<file path="config.mk">
export PLATFORM = ihp-sg13g2
export DESIGN_NAME = bus_demux_fifo
export DESIGN_NICKNAME = d
export VERILOG_FILES = /design/src/rtl/bus_demux_fifo.sv
export SDC_FILE = /design/constraint.sdc
export NUM_CORES = 1
export LEC_CHECK = 0
export BUFFER_PORTS_ARGS = -buffer_cell sg13g2_buf_2
export CORE_UTILIZATION = 50
export CTS_BUF_LIST = sg13g2_buf_4
export DETAILED_ROUTE_END_ITERATION = 10
export PLACE_DENSITY_LB_ADDON = 0.3
export SETUP_SLACK_MARGIN = 0.05
export SYNTH_ARGS = -nofsm -noshare
export SYNTH_HDL_FRONTEND = slang
export SYNTH_SLANG_ARGS = --single-unit
</file>
<file path="constraint.sdc">
create_clock -name clk -period 1.23 [get_ports clk]
set_input_delay 0.246 -clock clk [delete_from_list [all_inputs] [get_ports clk]]
set_output_delay 0.246 -clock clk [all_outputs]
set_load 0.005 [all_outputs]
</file>
<file path="src/rtl/bus_demux_fifo.sv">
// bus_demux_fifo: routes one valid/ready source stream to two independent
// 2-entry FIFO channels (A when in_sel=0, B when in_sel=1).
// Optional feature: define BUS_DEMUX_FIFO_CNT_EN to add 8-bit per-channel
// output-transfer counters on ports a_cnt / b_cnt.
module bus_demux_fifo #(
    parameter int WIDTH = 4
) (
    input  logic             clk,
    input  logic             rst_n,
    input  logic [WIDTH-1:0] in_data,
    input  logic             in_sel,
    input  logic             in_valid,
    output logic             in_ready,
    output logic [WIDTH-1:0] a_data,
    output logic             a_valid,
    input  logic             a_ready,
    output logic [WIDTH-1:0] b_data,
    output logic             b_valid,
    input  logic             b_ready
`ifdef BUS_DEMUX_FIFO_CNT_EN
    ,
    output logic [7:0]       a_cnt,
    output logic [7:0]       b_cnt
`endif
);

    localparam int CH_A = 0;
    localparam int CH_B = 1;

    // Per-channel storage and bookkeeping, indexed [channel].
    logic [WIDTH-1:0] r_mem   [2][2];
    logic [1:0]       r_count [2];
    logic             r_wptr  [2];
    logic             r_rptr  [2];

    logic [1:0] w_has_room;
    logic [1:0] w_push;
    logic [1:0] w_pop;

    // Accept decision looks only at the selected channel's registered count,
    // so a same-cycle pop never makes a full channel ready.
    always_comb begin
        // NOTE: every signal driven here gets a default first so no latch is inferred.
        w_has_room = 2'b00;
        w_push     = 2'b00;
        w_pop      = 2'b00;
        in_ready   = 1'b0;

        w_has_room[CH_A] = (r_count[CH_A] < 2'd2);
        w_has_room[CH_B] = (r_count[CH_B] < 2'd2);
        in_ready         = rst_n & (in_sel ? w_has_room[CH_B] : w_has_room[CH_A]);

        w_push[CH_A] = in_valid & in_ready & ~in_sel;
        w_push[CH_B] = in_valid & in_ready &  in_sel;
        w_pop[CH_A]  = a_valid & a_ready;
        w_pop[CH_B]  = b_valid & b_ready;
    end

    // Outputs come straight from registers; no path from the in_* ports.
    assign a_valid = (r_count[CH_A] != 2'd0);
    assign b_valid = (r_count[CH_B] != 2'd0);
    assign a_data  = r_mem[CH_A][r_rptr[CH_A]];
    assign b_data  = r_mem[CH_B][r_rptr[CH_B]];

    // FIFO state per channel: write on push, advance read on pop, track count.
    always_ff @(posedge clk or negedge rst_n) begin
        if (!rst_n) begin
            for (int ch = 0; ch < 2; ch++) begin
                // NOTE: the storage is reset as well so head data reads 0 during reset.
                r_mem[ch][0] <= '0;
                r_mem[ch][1] <= '0;
                r_count[ch]  <= 2'd0;
                r_wptr[ch]   <= 1'b0;
                r_rptr[ch]   <= 1'b0;
            end
        end else begin
            for (int ch = 0; ch < 2; ch++) begin
                // NOTE: non-blocking assignments keep every register update on the same edge.
                if (w_push[ch]) begin
                    r_mem[ch][r_wptr[ch]] <= in_data;
                    r_wptr[ch]            <= ~r_wptr[ch];
                end
                if (w_pop[ch]) begin
                    r_rptr[ch] <= ~r_rptr[ch];
                end
                case ({w_push[ch], w_pop[ch]})
                    2'b10:   r_count[ch] <= r_count[ch] + 2'd1;
                    2'b01:   r_count[ch] <= r_count[ch] - 2'd1;
                    default: r_count[ch] <= r_count[ch];
                endcase
            end
        end
    end

`ifdef BUS_DEMUX_FIFO_CNT_EN
    logic [7:0] r_a_cnt;
    logic [7:0] r_b_cnt;

    // Output-transfer counters, wrapping naturally at 255 -> 0.
    always_ff @(posedge clk or negedge rst_n) begin
        if (!rst_n) begin
            r_a_cnt <= 8'd0;
            r_b_cnt <= 8'd0;
        end else begin
            if (w_pop[CH_A]) r_a_cnt <= r_a_cnt + 8'd1;
            if (w_pop[CH_B]) r_b_cnt <= r_b_cnt + 8'd1;
        end
    end

    assign a_cnt = r_a_cnt;
    assign b_cnt = r_b_cnt;
`endif

endmodule

</file>
==> metrics.md, run 1 <==
| Metric | Value |
|---|---|
| Status | completed |
| Synth top area cells | dfrbpq_1, mux2_1, o21ai_1 |
| Slew HR | 0.909 |
| CTS resizes | 0 |
| Share of post-route cells with drive strength above 1 | 0.259 |
| Sequential Power Share | 0.654 |
| Synthesized instance count | 87 |
| RSZ-0062 raised after global routing | false |
| FP Rows | 16 |
| Htree depth | 2 |
| Setup TNS | 0 ns |
| Synth-to-Final Area Change | 13.7% |
| Critical Path End Type | primary output |
| Worst vdd ir | between 7 and 8 mV |
| Worst-Skew Late Latency | roughly 0.19 ns |
| Largest net degree at the start of global routing | 9 |
| Starting density of the core | 0.527 |
| Clock root cell | buf_4 |
| Critical-path maximum fanout | 5 |
| Mean Syn Cell Area | 23.0 um^2 |
| Most area-hungry cell type in the Yosys netlist | dfrbpq_1 |
| Kind of critical path | reg -> out |
| Switch Pwr | between 0.4 and 0.5 mW |
| HPWL Detailed | 2.33 mm |
| Pre-antenna DRT Iters | 2 |
| Gr ovfl total | 0 |
| Die Ht | approximately 98 um |
| Worst R2R Setup Slack | roughly 0.34 ns |
| Pwr Density | approximately 1100 mW/mm^2 |
| Post-synthesis sequential area ratio | 0.586 |
| Die area | just under 0.01 mm^2 |
| Slew @ Worst Pin | roughly 0.23 ns |
| Cells along the critical path | mux2_1, buf_2 |
| # diodes | 0 |
| Clock skew | around 0.0015 ns |
| Yosys cell types | 20 |
| Comb pwr share | 0.229 |
| CTS tree | built |
| Synth Register Bits | 24 |
| First-pass GRT wire length | 4.64 mm |
| Nets@finish | ~130 |
| Synth warn | 1 |
| Most common cell in the netlist | mux2_1 |
| Endpoints failing hold | 0 |
| Final setup fails | 0 |
| WL/cell | 24.7 um |
| Via count | roughly 690 |
| Max-fanout violation count | 0 |
| Most frequent cells after synthesis | mux2_1, dfrbpq_1, nand2_1, o21ai_1, inv_1 |
| Sw Share | 0.189 |
| Max Freq | around 1000 MHz |
| CP Launch Type | flip-flop |
| RePlAce Congestion | between 0.4 and 0.5 |
| Min Tclk post-route | slightly below 1 ns |
| Routed Antenna Nets | 0 |
| Crit-path slowest cell | dfrbpq_1 |
| DRT iter0 DRCs | 14 |
| Max Slew Vio Count | 0 |
| CTS Buf Count | 5 |
| Die width | between 90 and 100 um |
| # port buffers | 20 |
| Net Count, Synth | 97 |
| Clock power frac | 0.117 |
| DRC | 0 |
| Yosys top cell area share | 0.586 |
| Power Internal | about 2.1 mW |
| Total GRT Usage | 0.0459 |
| Ratio of routed vias to standard cells | 5.97 |
| Setup bufs post-CTS | 0 |
| Clock Sinks | 24 |
| Drt total wl | roughly 2.9 mm |
| Slowest stage delay, CP | 0.27 ns |
| Core area | 0.00380 mm^2 |
| Taps Inserted | 0 |
| Final period util | 0.791 |
| Antenna violations before repair | 0 |
| Vias in the first global route | between 700 and 800 |
| Post-Layout Cell Count | 116 |
| Worst endpoint required time | 0.98 ns |
| I/O pins | 21 |
| Mapped cell area | 0.00200 mm^2 |
| Worst hold path class | in -> reg |
| CP arrival | 0.73 ns |
| Predominant post-synthesis flop cell | dfrbpq_1 |
| Placed Instances | approximately 110 |
| Hold buffers post-CTS | 0 |
| Leakage power | 106 nW |
| Reg clk slew, reported paths | 0.04 ns |
| Clock Tree Buf Depth | 2 |
| Max cap viols | 0 |
[power by group through the flow]
stage	clock (mW)	sequential [mW]	combinational (mW)
3_5_place_dp	0	1.71	0.611
2_1_floorplan	0	1.66	0.395
5_1_grt	0.340	1.73	0.660
4_1_cts	0.312	1.70	0.612
6_report	0.303	1.69	0.594
3_3_place_gp	0	1.70	0.599
[per-layer routing]
metal | track usage | wire [um] | up-vias
Metal1 | - | - | 382
Metal2 | 0.110 | 1480 | 310
Metal3 | 0.0774 | 1390 | 0
Metal4 | 0 | 0 | 0
Metal5 | 0 | 0 | -
[sequential cells by signal, summed over array words and instances (netlist names)]
name	flops
r_count	4
r_mem	16
r_rptr	2
r_wptr	2
[logic make-up after synthesis]
logic type,share of synthesized area
xor gates and xnor gates,0.0290
and+or+nand+nor,0.0851
DFF,0.586
muxes,0.236
AOI/OAI and AO/OA,0.0407
buffers and inverters,0.0226
[metrics by stage]
stage,cell area [um^2],hold slack (ns),power [mW],util,worst slack [ns]
2_1_floorplan,2000,0.274,2.05,-,0.263
3_3_place_gp,2210,0.285,2.30,0.580,0.186
3_5_place_dp,2210,0.290,2.32,0.580,0.173
4_1_cts,2280,0.217,2.63,0.599,0.237
5_1_grt,2280,0.228,2.73,0.599,0.194
6_report,2280,0.225,2.59,0.599,0.257
[final timing paths]
| kind | depth (start not counted) | from | endpoint |
|---|---|---|---|
| worst min-delay path | 2 | b_ready | r_count[1]$_DFFE_PN0P_ |
| min in group asynchronous | 2 | rst_n | r_mem[14]$_DFFE_PN0P_ |
| worst min register to register | 1 | r_wptr[1]$_DFFE_PN0P_ | r_wptr[1]$_DFFE_PN0P_ |
| worst max-delay path | 2 | r_rptr[1]$_DFFE_PN0P_ | a_data[2] |
| worst max register to register | 3 | r_count[3]$_DFFE_PN0P_ | r_mem[15]$_DFFE_PN0P_ |
| max in group asynchronous | 3 | rst_n | r_mem[5]$_DFFE_PN0P_ |
[critical path: cells and delay by family, from the launching register on]
kind / cells / cell delay, ns
flops: 1 / 0.27
mux: 1 / 0.20
buf+inv: 1 / 0.08
[cell usage in the layout, fill, tap and decap left out, drive strengths merged]
cell type   n
a21oi       3
and2        2
buf        31
dfrbpq     24
inv         4
mux2       26
nand2       6
nand3       1
nor2        2
nor2b       2
nor3        3
o21ai       6
or2         2
xnor2       2
xor2        2
[area by class of cell]
class                           instances  area, um^2
Fill cell                             206        1520
Sequential cell                        24        1180
Multi-Input combinational cell         57         784
Timing Repair Buffer                   26         225
Clock buffer                            5        72.6
Inverter                                4        21.8
No activity file was read; power rests on OpenSTA's default activity.
==> inputs of run 2 (changes only) <==
Clock period 1.23 ns to 0.85 ns, I/O delays scaled along.
==> run 2 against run 1 <==
Against the previous run:
- the run now ends with setup timing unresolved
- non-clock buffer count grew 13
- worst hold slack lost 0.079 ns
- critical path depth grew 2
- die area is the same
- design area grew 6.2%
- clock skew grew 0.00062 ns
- global-route usage grew 0.31 points
- final cell count grew 11%
- clock power grew 45%
- critical path type is now reg -> reg
- largest power group unchanged
==> metrics.md, run 2 (synthesis results as in run 1) <==
| Metric | Value |
|---|---|
| Status | finished with violations |
| Failing checks | setup timing |
| DRT iter0 DRCs | 29 |
| Routed Antenna Nets | 0 |
| Kind of critical path | reg -> reg |
| Clock Tree Buf Depth | 2 |
| Share of post-route cells with drive strength above 1 | 0.333 |
| HPWL Detailed | between 2 and 2.5 mm |
| Reg2Reg Launch Point | r_count[3]$_DFFE_PN0P_ |
| Critical Path End Type | flip-flop |
| Most frequent cells in the layout | mux2_1, buf_2, dfrbpq_1 |
| Via count | approximately 730 |
| # diodes | 0 |
| Clock skew | 0.00212 ns |
| Synth-to-Final Area Change | 20.7% |
| Slew HR | 0.911 |
| Leakage power | a little over 100 nW |
| CTS tree | built |
| CTS Buf Count | 5 |
| Cells along the critical path | buf_1, nor3_2, nor2b_2, mux2_1 |
| R2r endpoint | r_mem[15]$_DFFE_PN0P_ |
| Htree depth | 2 |
| Worst hold path class | in -> reg |
| Max Freq | between 1000 and 1500 MHz |
| RePlAce Congestion | 0.471 |
| Final setup fails | 4 |
| # port buffers | 20 |
| Drt total wl | ~3.0 mm |
| Max cap viols | 0 |
| Die Ht | slightly below 100 um |
| FP Rows | 16 |
| Max Slew Vio Count | 0 |
| CP arrival | 0.94 ns |
| Vias in the first global route | between 800 and 900 |
| Max reg flops | 16 |
| Ratio of routed vias to standard cells | approximately 5.7 |
| Slew @ Worst Pin | approximately 0.22 ns |
| Total Power | about 3.9 mW |
| Reg clk slew, reported paths | roughly 0.040 ns |
| Worst R2R Setup Slack | -0.01 ns |
| Final period util | 1.02 |
| Worst vdd ir | about 5.5 mV |
| First-pass GRT wire length | between 4 and 5 mm |
| Critical-path maximum fanout | 4 |
| Pre-antenna DRT Iters | 4 |
| Pwr Density | between 1500 and 2000 mW/mm^2 |
| Nets@finish | around 140 |
| Top reg by flops | r_mem |
| Slowest stage delay, CP | 0.20 ns |
| Starting density of the core | 0.527 |
| Min Tclk post-route | 0.863 ns |
| Total GRT Usage | 0.0490 |
| Final Core Density | 0.636 |
| Endpoints failing hold | 0 |
| Top Registers | r_mem (16), r_count (4) |
| Hold path endpoint | r_count[1]$_DFFE_PN0P_ |
| I/O pins | 21 |
| Final WS setup | -0.0129 ns |
| Worst-Skew Late Latency | between 0.15 and 0.2 ns |
| Die area | 0.00967 mm^2 |
| RSZ-0062 raised after global routing | true |
| Clock root cell | buf_4 |
| DRC | 0 |
| Clock Sinks | 24 |
| Gr ovfl total | 0 |
| Antenna violations before repair | 0 |
| Core area | ~0.0038 mm^2 |
| Crit-path slowest cell | nor2b_2 |
| Max-fanout violation count | 0 |
| Min-delay src | b_ready |
| Setup TNS | -0.0345 ns |
| Commonest non-fill, non-tap cell in the layout | mux2_1 |
| Worst endpoint required time | slightly above 0.9 ns |
| WL/cell | 23.5 um |
| CP Launch Type | flip-flop |
| Taps Inserted | 0 |
| Hold path depth | 2 |
| Largest net degree at the start of global routing | 9 |
| Die width | 98.3 um |
| Reg2reg path depth | 4 |
[run 2: changes by cell type in the layout (fill, tap and decap cells not counted), moves of 2 or more]
cell | previous run | this run
dfrbpq_2 | 0 | 5
dfrbpq_1 | 24 | 19
buf_2 | 20 | 22
buf_1 | 6 | 15
[run 2: repair_timing]
item	4_1_cts	5_1_grt
setup buffers	3	4
hold buffers	0	0
pin swaps	2	2
setup endpoints to repair	17	26
resized for setup	7	4
[run 2: through the flow]
| stage | instance area (um^2) | setup slack [ns] | hold slack (ns) | cells |
|---|---|---|---|---|
| global placement | 2260 | -0.130 | 0.287 | 117 |
| finish | 2420 | -0.0129 | 0.146 | 129 |
| global route | 2420 | -0.0668 | 0.147 | 129 |
| CTS | 2380 | -0.00652 | 0.141 | 125 |
| floorplan | 2020 | -0.0380 | 0.244 | 87 |
| detailed placement | 2260 | -0.130 | 0.286 | 117 |
[run 2: worst max path at each step]
stage	start	endpoint	depth (start not counted)
floorplan	in_sel	r_mem[0]$_DFFE_PN0P_	5
global placement	rst_n	r_mem[7]$_DFFE_PN0P_	4
detailed placement	rst_n	r_mem[7]$_DFFE_PN0P_	4
CTS	r_count[3]$_DFFE_PN0P_	in_ready	5
global route	r_count[3]$_DFFE_PN0P_	in_ready	5
finish	r_count[3]$_DFFE_PN0P_	r_mem[15]$_DFFE_PN0P_	4
[run 2: critical path, delay by kind of cell (launching register included)]
family / cells / cell delay, ns
buffers and inverters: 1 / 0.07
AND/OR/NAND/NOR: 2 / 0.29
flip-flops: 1 / 0.19
multiplexers: 1 / 0.19
[run 2: report_power, final]
group          internal (mW)  switching, mW
logic                  0.667          0.294
clock network          0.217          0.223
registers               2.23          0.225
[run 2: layout make-up]
type	count	area, um^2
fill	189	1380
timing repair buffer	39	347
sequential	24	1180
clock buffer	5	72.6
inverter	4	23.6
multi-input combinational	57	793
[run 2: layer usage]
metal   share of wire  wire, um  global-route usage
Metal5              0         0                   0
Metal4         0.0033        10                   0
Metal3           0.47      1430              0.0805
Metal2           0.52      1590               0.120
==> inputs of run 3 (changes only) <==
Clock period 0.85 ns to 0.8 ns, I/O delays scaled along.
==> run 3 against run 2 <==
Against the previous run:
- the run still ends with setup timing unresolved
- worst setup slack worse by 0.035 ns
- core utilization is 2.0 points higher
- clock skew is 0.00055 ns higher
- sequential power is 6% higher
- first-iteration DRC count is 6.9% lower
- global-route usage hardly changed
- sequential share of layout area is 1.6 points lower
- register-to-register slack better by 0.02 ns
- clock-buffer cell count stayed put
- total power is 7.6% higher
- largest cell class unchanged
==> metrics.md, run 3 (synthesis results as in run 1) <==
| Metric | Value |
|---|---|
| Ratio of routed vias to standard cells | 5.37 |
| Min Tclk post-route | around 0.85 ns |
| Top reg by flops | r_mem |
| Critical Path End | in_ready |
| HPWL Detailed | ~2.4 mm |
| Failing checks | setup timing |
| Switch Pwr | 0.814 mW |
| # diodes | 0 |
| Gr ovfl total | 0 |
| Clock root cell | buf_4 |
| First-pass GRT wire length | roughly 4.7 mm |
| Critical-path maximum fanout | 4 |
| Final WS setup | -0.0483 ns |
| CP Launch Type | flip-flop |
| Power Internal | 3.33 mW |
| Kind of critical path | reg -> out |
| # port buffers | 20 |
| Hold buffers post-CTS | 0 |
| DRT iter0 DRCs | 27 |
| CP arrival | 0.69 ns |
| Final setup fails | 11 |
| CTS tree | built |
| Worst R2R Setup Slack | 0.01 ns |
| Htree depth | 2 |
| Worst-Skew Late Latency | between 0.15 and 0.2 ns |
| Die area | a little under 0.01 mm^2 |
| Setup crit start | r_count[3]$_DFFE_PN0P_ |
| DRT Metal2 WL | roughly 1.8 mm |
| Clock Tree Buf Depth | 2 |
| FP Rows | 16 |
| Sequential Power Share | 0.629 |
| Crit-path slowest cell | dfrbpq_2 |
| Drt total wl | 3.21 mm |
| Worst endpoint required time | 0.64 ns |
| WL/cell | between 20 and 25 um |
| CTS Buf Count | 5 |
| Max Freq | between 1000 and 1500 MHz |
| Most frequent cells in the layout | mux2_1, buf_2, dfrbpq_1 |
| RePlAce Congestion | ~0.47 |
| Status | finished with violations |
| Slowest stage delay, CP | approximately 0.20 ns |
| Pre-antenna DRT Iters | 4 |
| Metal2 Resource Use GR | 0.127 |
| Critical Path End Type | primary output |
| Metal3 Track Usage GR | 0.0739 |
| RSZ-0062 raised after global routing | true |
| Final period util | 1.06 |
| Vias in the first global route | between 700 and 800 |
| Sw Share | 0.196 |
| Core area | about 0.0038 mm^2 |
| Worst vdd ir | 7.64 mV |
| Reg clk slew, reported paths | 0.05 ns |
| Clock skew | roughly 0.0027 ns |
| GR peak layer | Metal2 |
| Endpoints failing hold | 0 |
| Comb pwr share | 0.250 |
| Clock power frac | 0.120 |
| Cells along the critical path | buf_8, nor2_2, a21oi_2, nor2b_1, buf_2 |
| I/O pins | 21 |
| Clock Sinks | 24 |
| Largest net degree at the start of global routing | 9 |
| Reg2reg path depth | 3 |
| Routed Antenna Nets | 0 |
| Total GRT Usage | 0.0486 |
| Leakage power | around 97 nW |
| Commonest non-fill, non-tap cell in the layout | mux2_1 |
| Share of post-route cells with drive strength above 1 | 0.348 |
| Min-delay src | b_ready |
| Max reg flops | 16 |
| Top Registers | r_mem (16), r_count (4) |
| R2r endpoint | r_mem[14]$_DFFE_PN0P_ |
| Taps Inserted | 0 |
| Nets@finish | 144 |
| Die width | ~100 um |
| DRC | 0 |
| Final Hold Slack | roughly 0.13 ns |
| Max cap viols | 0 |
| Slew @ Worst Pin | 0.218 ns |
| Max-fanout violation count | 0 |
| Max Slew Vio Count | 0 |
| Metal3 WL | around 1.4 mm |
| Metal4 usage | 0 |
| Die Ht | 98.3 um |
| Total Power | 4.15 mW |
| Antenna violations before repair | 0 |
| Reg2Reg Launch Point | r_count[3]$_DFFE_PN0P_ |
| Slew HR | 0.913 |
| Starting density of the core | 0.527 |
| Metal4 routed WL | 0 um |
| Via count | a little over 700 |
| Pwr Density | 1660 mW/mm^2 |
| Synth-to-Final Area Change | 24.5% |
| Worst hold path class | in -> reg |
## run 3: cell count changes in the layout (fill, tap and decap cells not counted), sizes merged
cell / before / now
inv: 4 / 7
buf: 44 / 47
## run 3: per-stage QoR
step | utilization | setup WS [ns] | setup TNS, ns | area, um^2 | std cells
after floorplan | - | -0.0780 | -0.500 | 2020 | 87
after global placement | 0.602 | -0.151 | -2.47 | 2290 | 119
after detailed placement | 0.602 | -0.153 | -2.78 | 2290 | 119
after CTS | 0.648 | -0.0543 | -0.395 | 2470 | 131
after global routing | 0.656 | -0.102 | -0.873 | 2500 | 135
final | 0.656 | -0.0483 | -0.300 | 2500 | 135
## run 3: worst min-delay path by stage
stage                              to  slack (ns)  cells past startpoint
2_1_floorplan  r_count[1]$_DFFE_PN0P_        0.23                      1
4_1_cts        r_count[1]$_DFFE_PN0P_        0.12                      2
6_report       r_count[1]$_DFFE_PN0P_        0.13                      2
5_1_grt        r_count[1]$_DFFE_PN0P_        0.13                      2
3_5_place_dp    r_wptr[0]$_DFFE_PN0P_        0.29                      1
3_3_place_gp    r_wptr[1]$_DFFE_PN0P_        0.29                      1
## run 3: what timing repair did
item                       4_1_cts  5_1_grt
cloned                           0        0
setup endpoints to repair       21       29
pin swaps                        4        1
setup buffers                    4        5
gates resized for setup         15        2
## run 3: worst max-delay path: cells and delay by family, from the launching register on
kind,cells,cell delay [ns]
AND/OR/NAND/NOR,2,0.11
buffers and inverters,2,0.16
AO/OA/AOI/OAI,1,0.03
flip-flops,1,0.20
## run 3: routing by layer
| metal | vias to the layer above | part of all wire |
|---|---|---|
| Metal1 | 413 | - |
| Metal2 | 312 | 0.57 |
| Metal3 | 0 | 0.43 |
| Metal4 | 0 | 0 |
| Metal5 | - | 0 |
## run 3: power by group through the flow
stage	clock [mW]	sequential [mW]	combinational [mW]
2_1_floorplan	0	2.55	0.613
3_3_place_gp	0	2.61	0.951
3_5_place_dp	0	2.63	0.969
4_1_cts	0.513	2.62	1.05
5_1_grt	0.556	2.66	1.13
6_report	0.500	2.61	1.04
## run 3: layout make-up
type                       count  area [um^2]
fill                         190         1310
sequential                    24         1180
clock buffer                   5         72.6
clock inverter                 3         16.3
multi-input combinational     57          800
timing repair buffer          42          397
inverter                       4         27.2
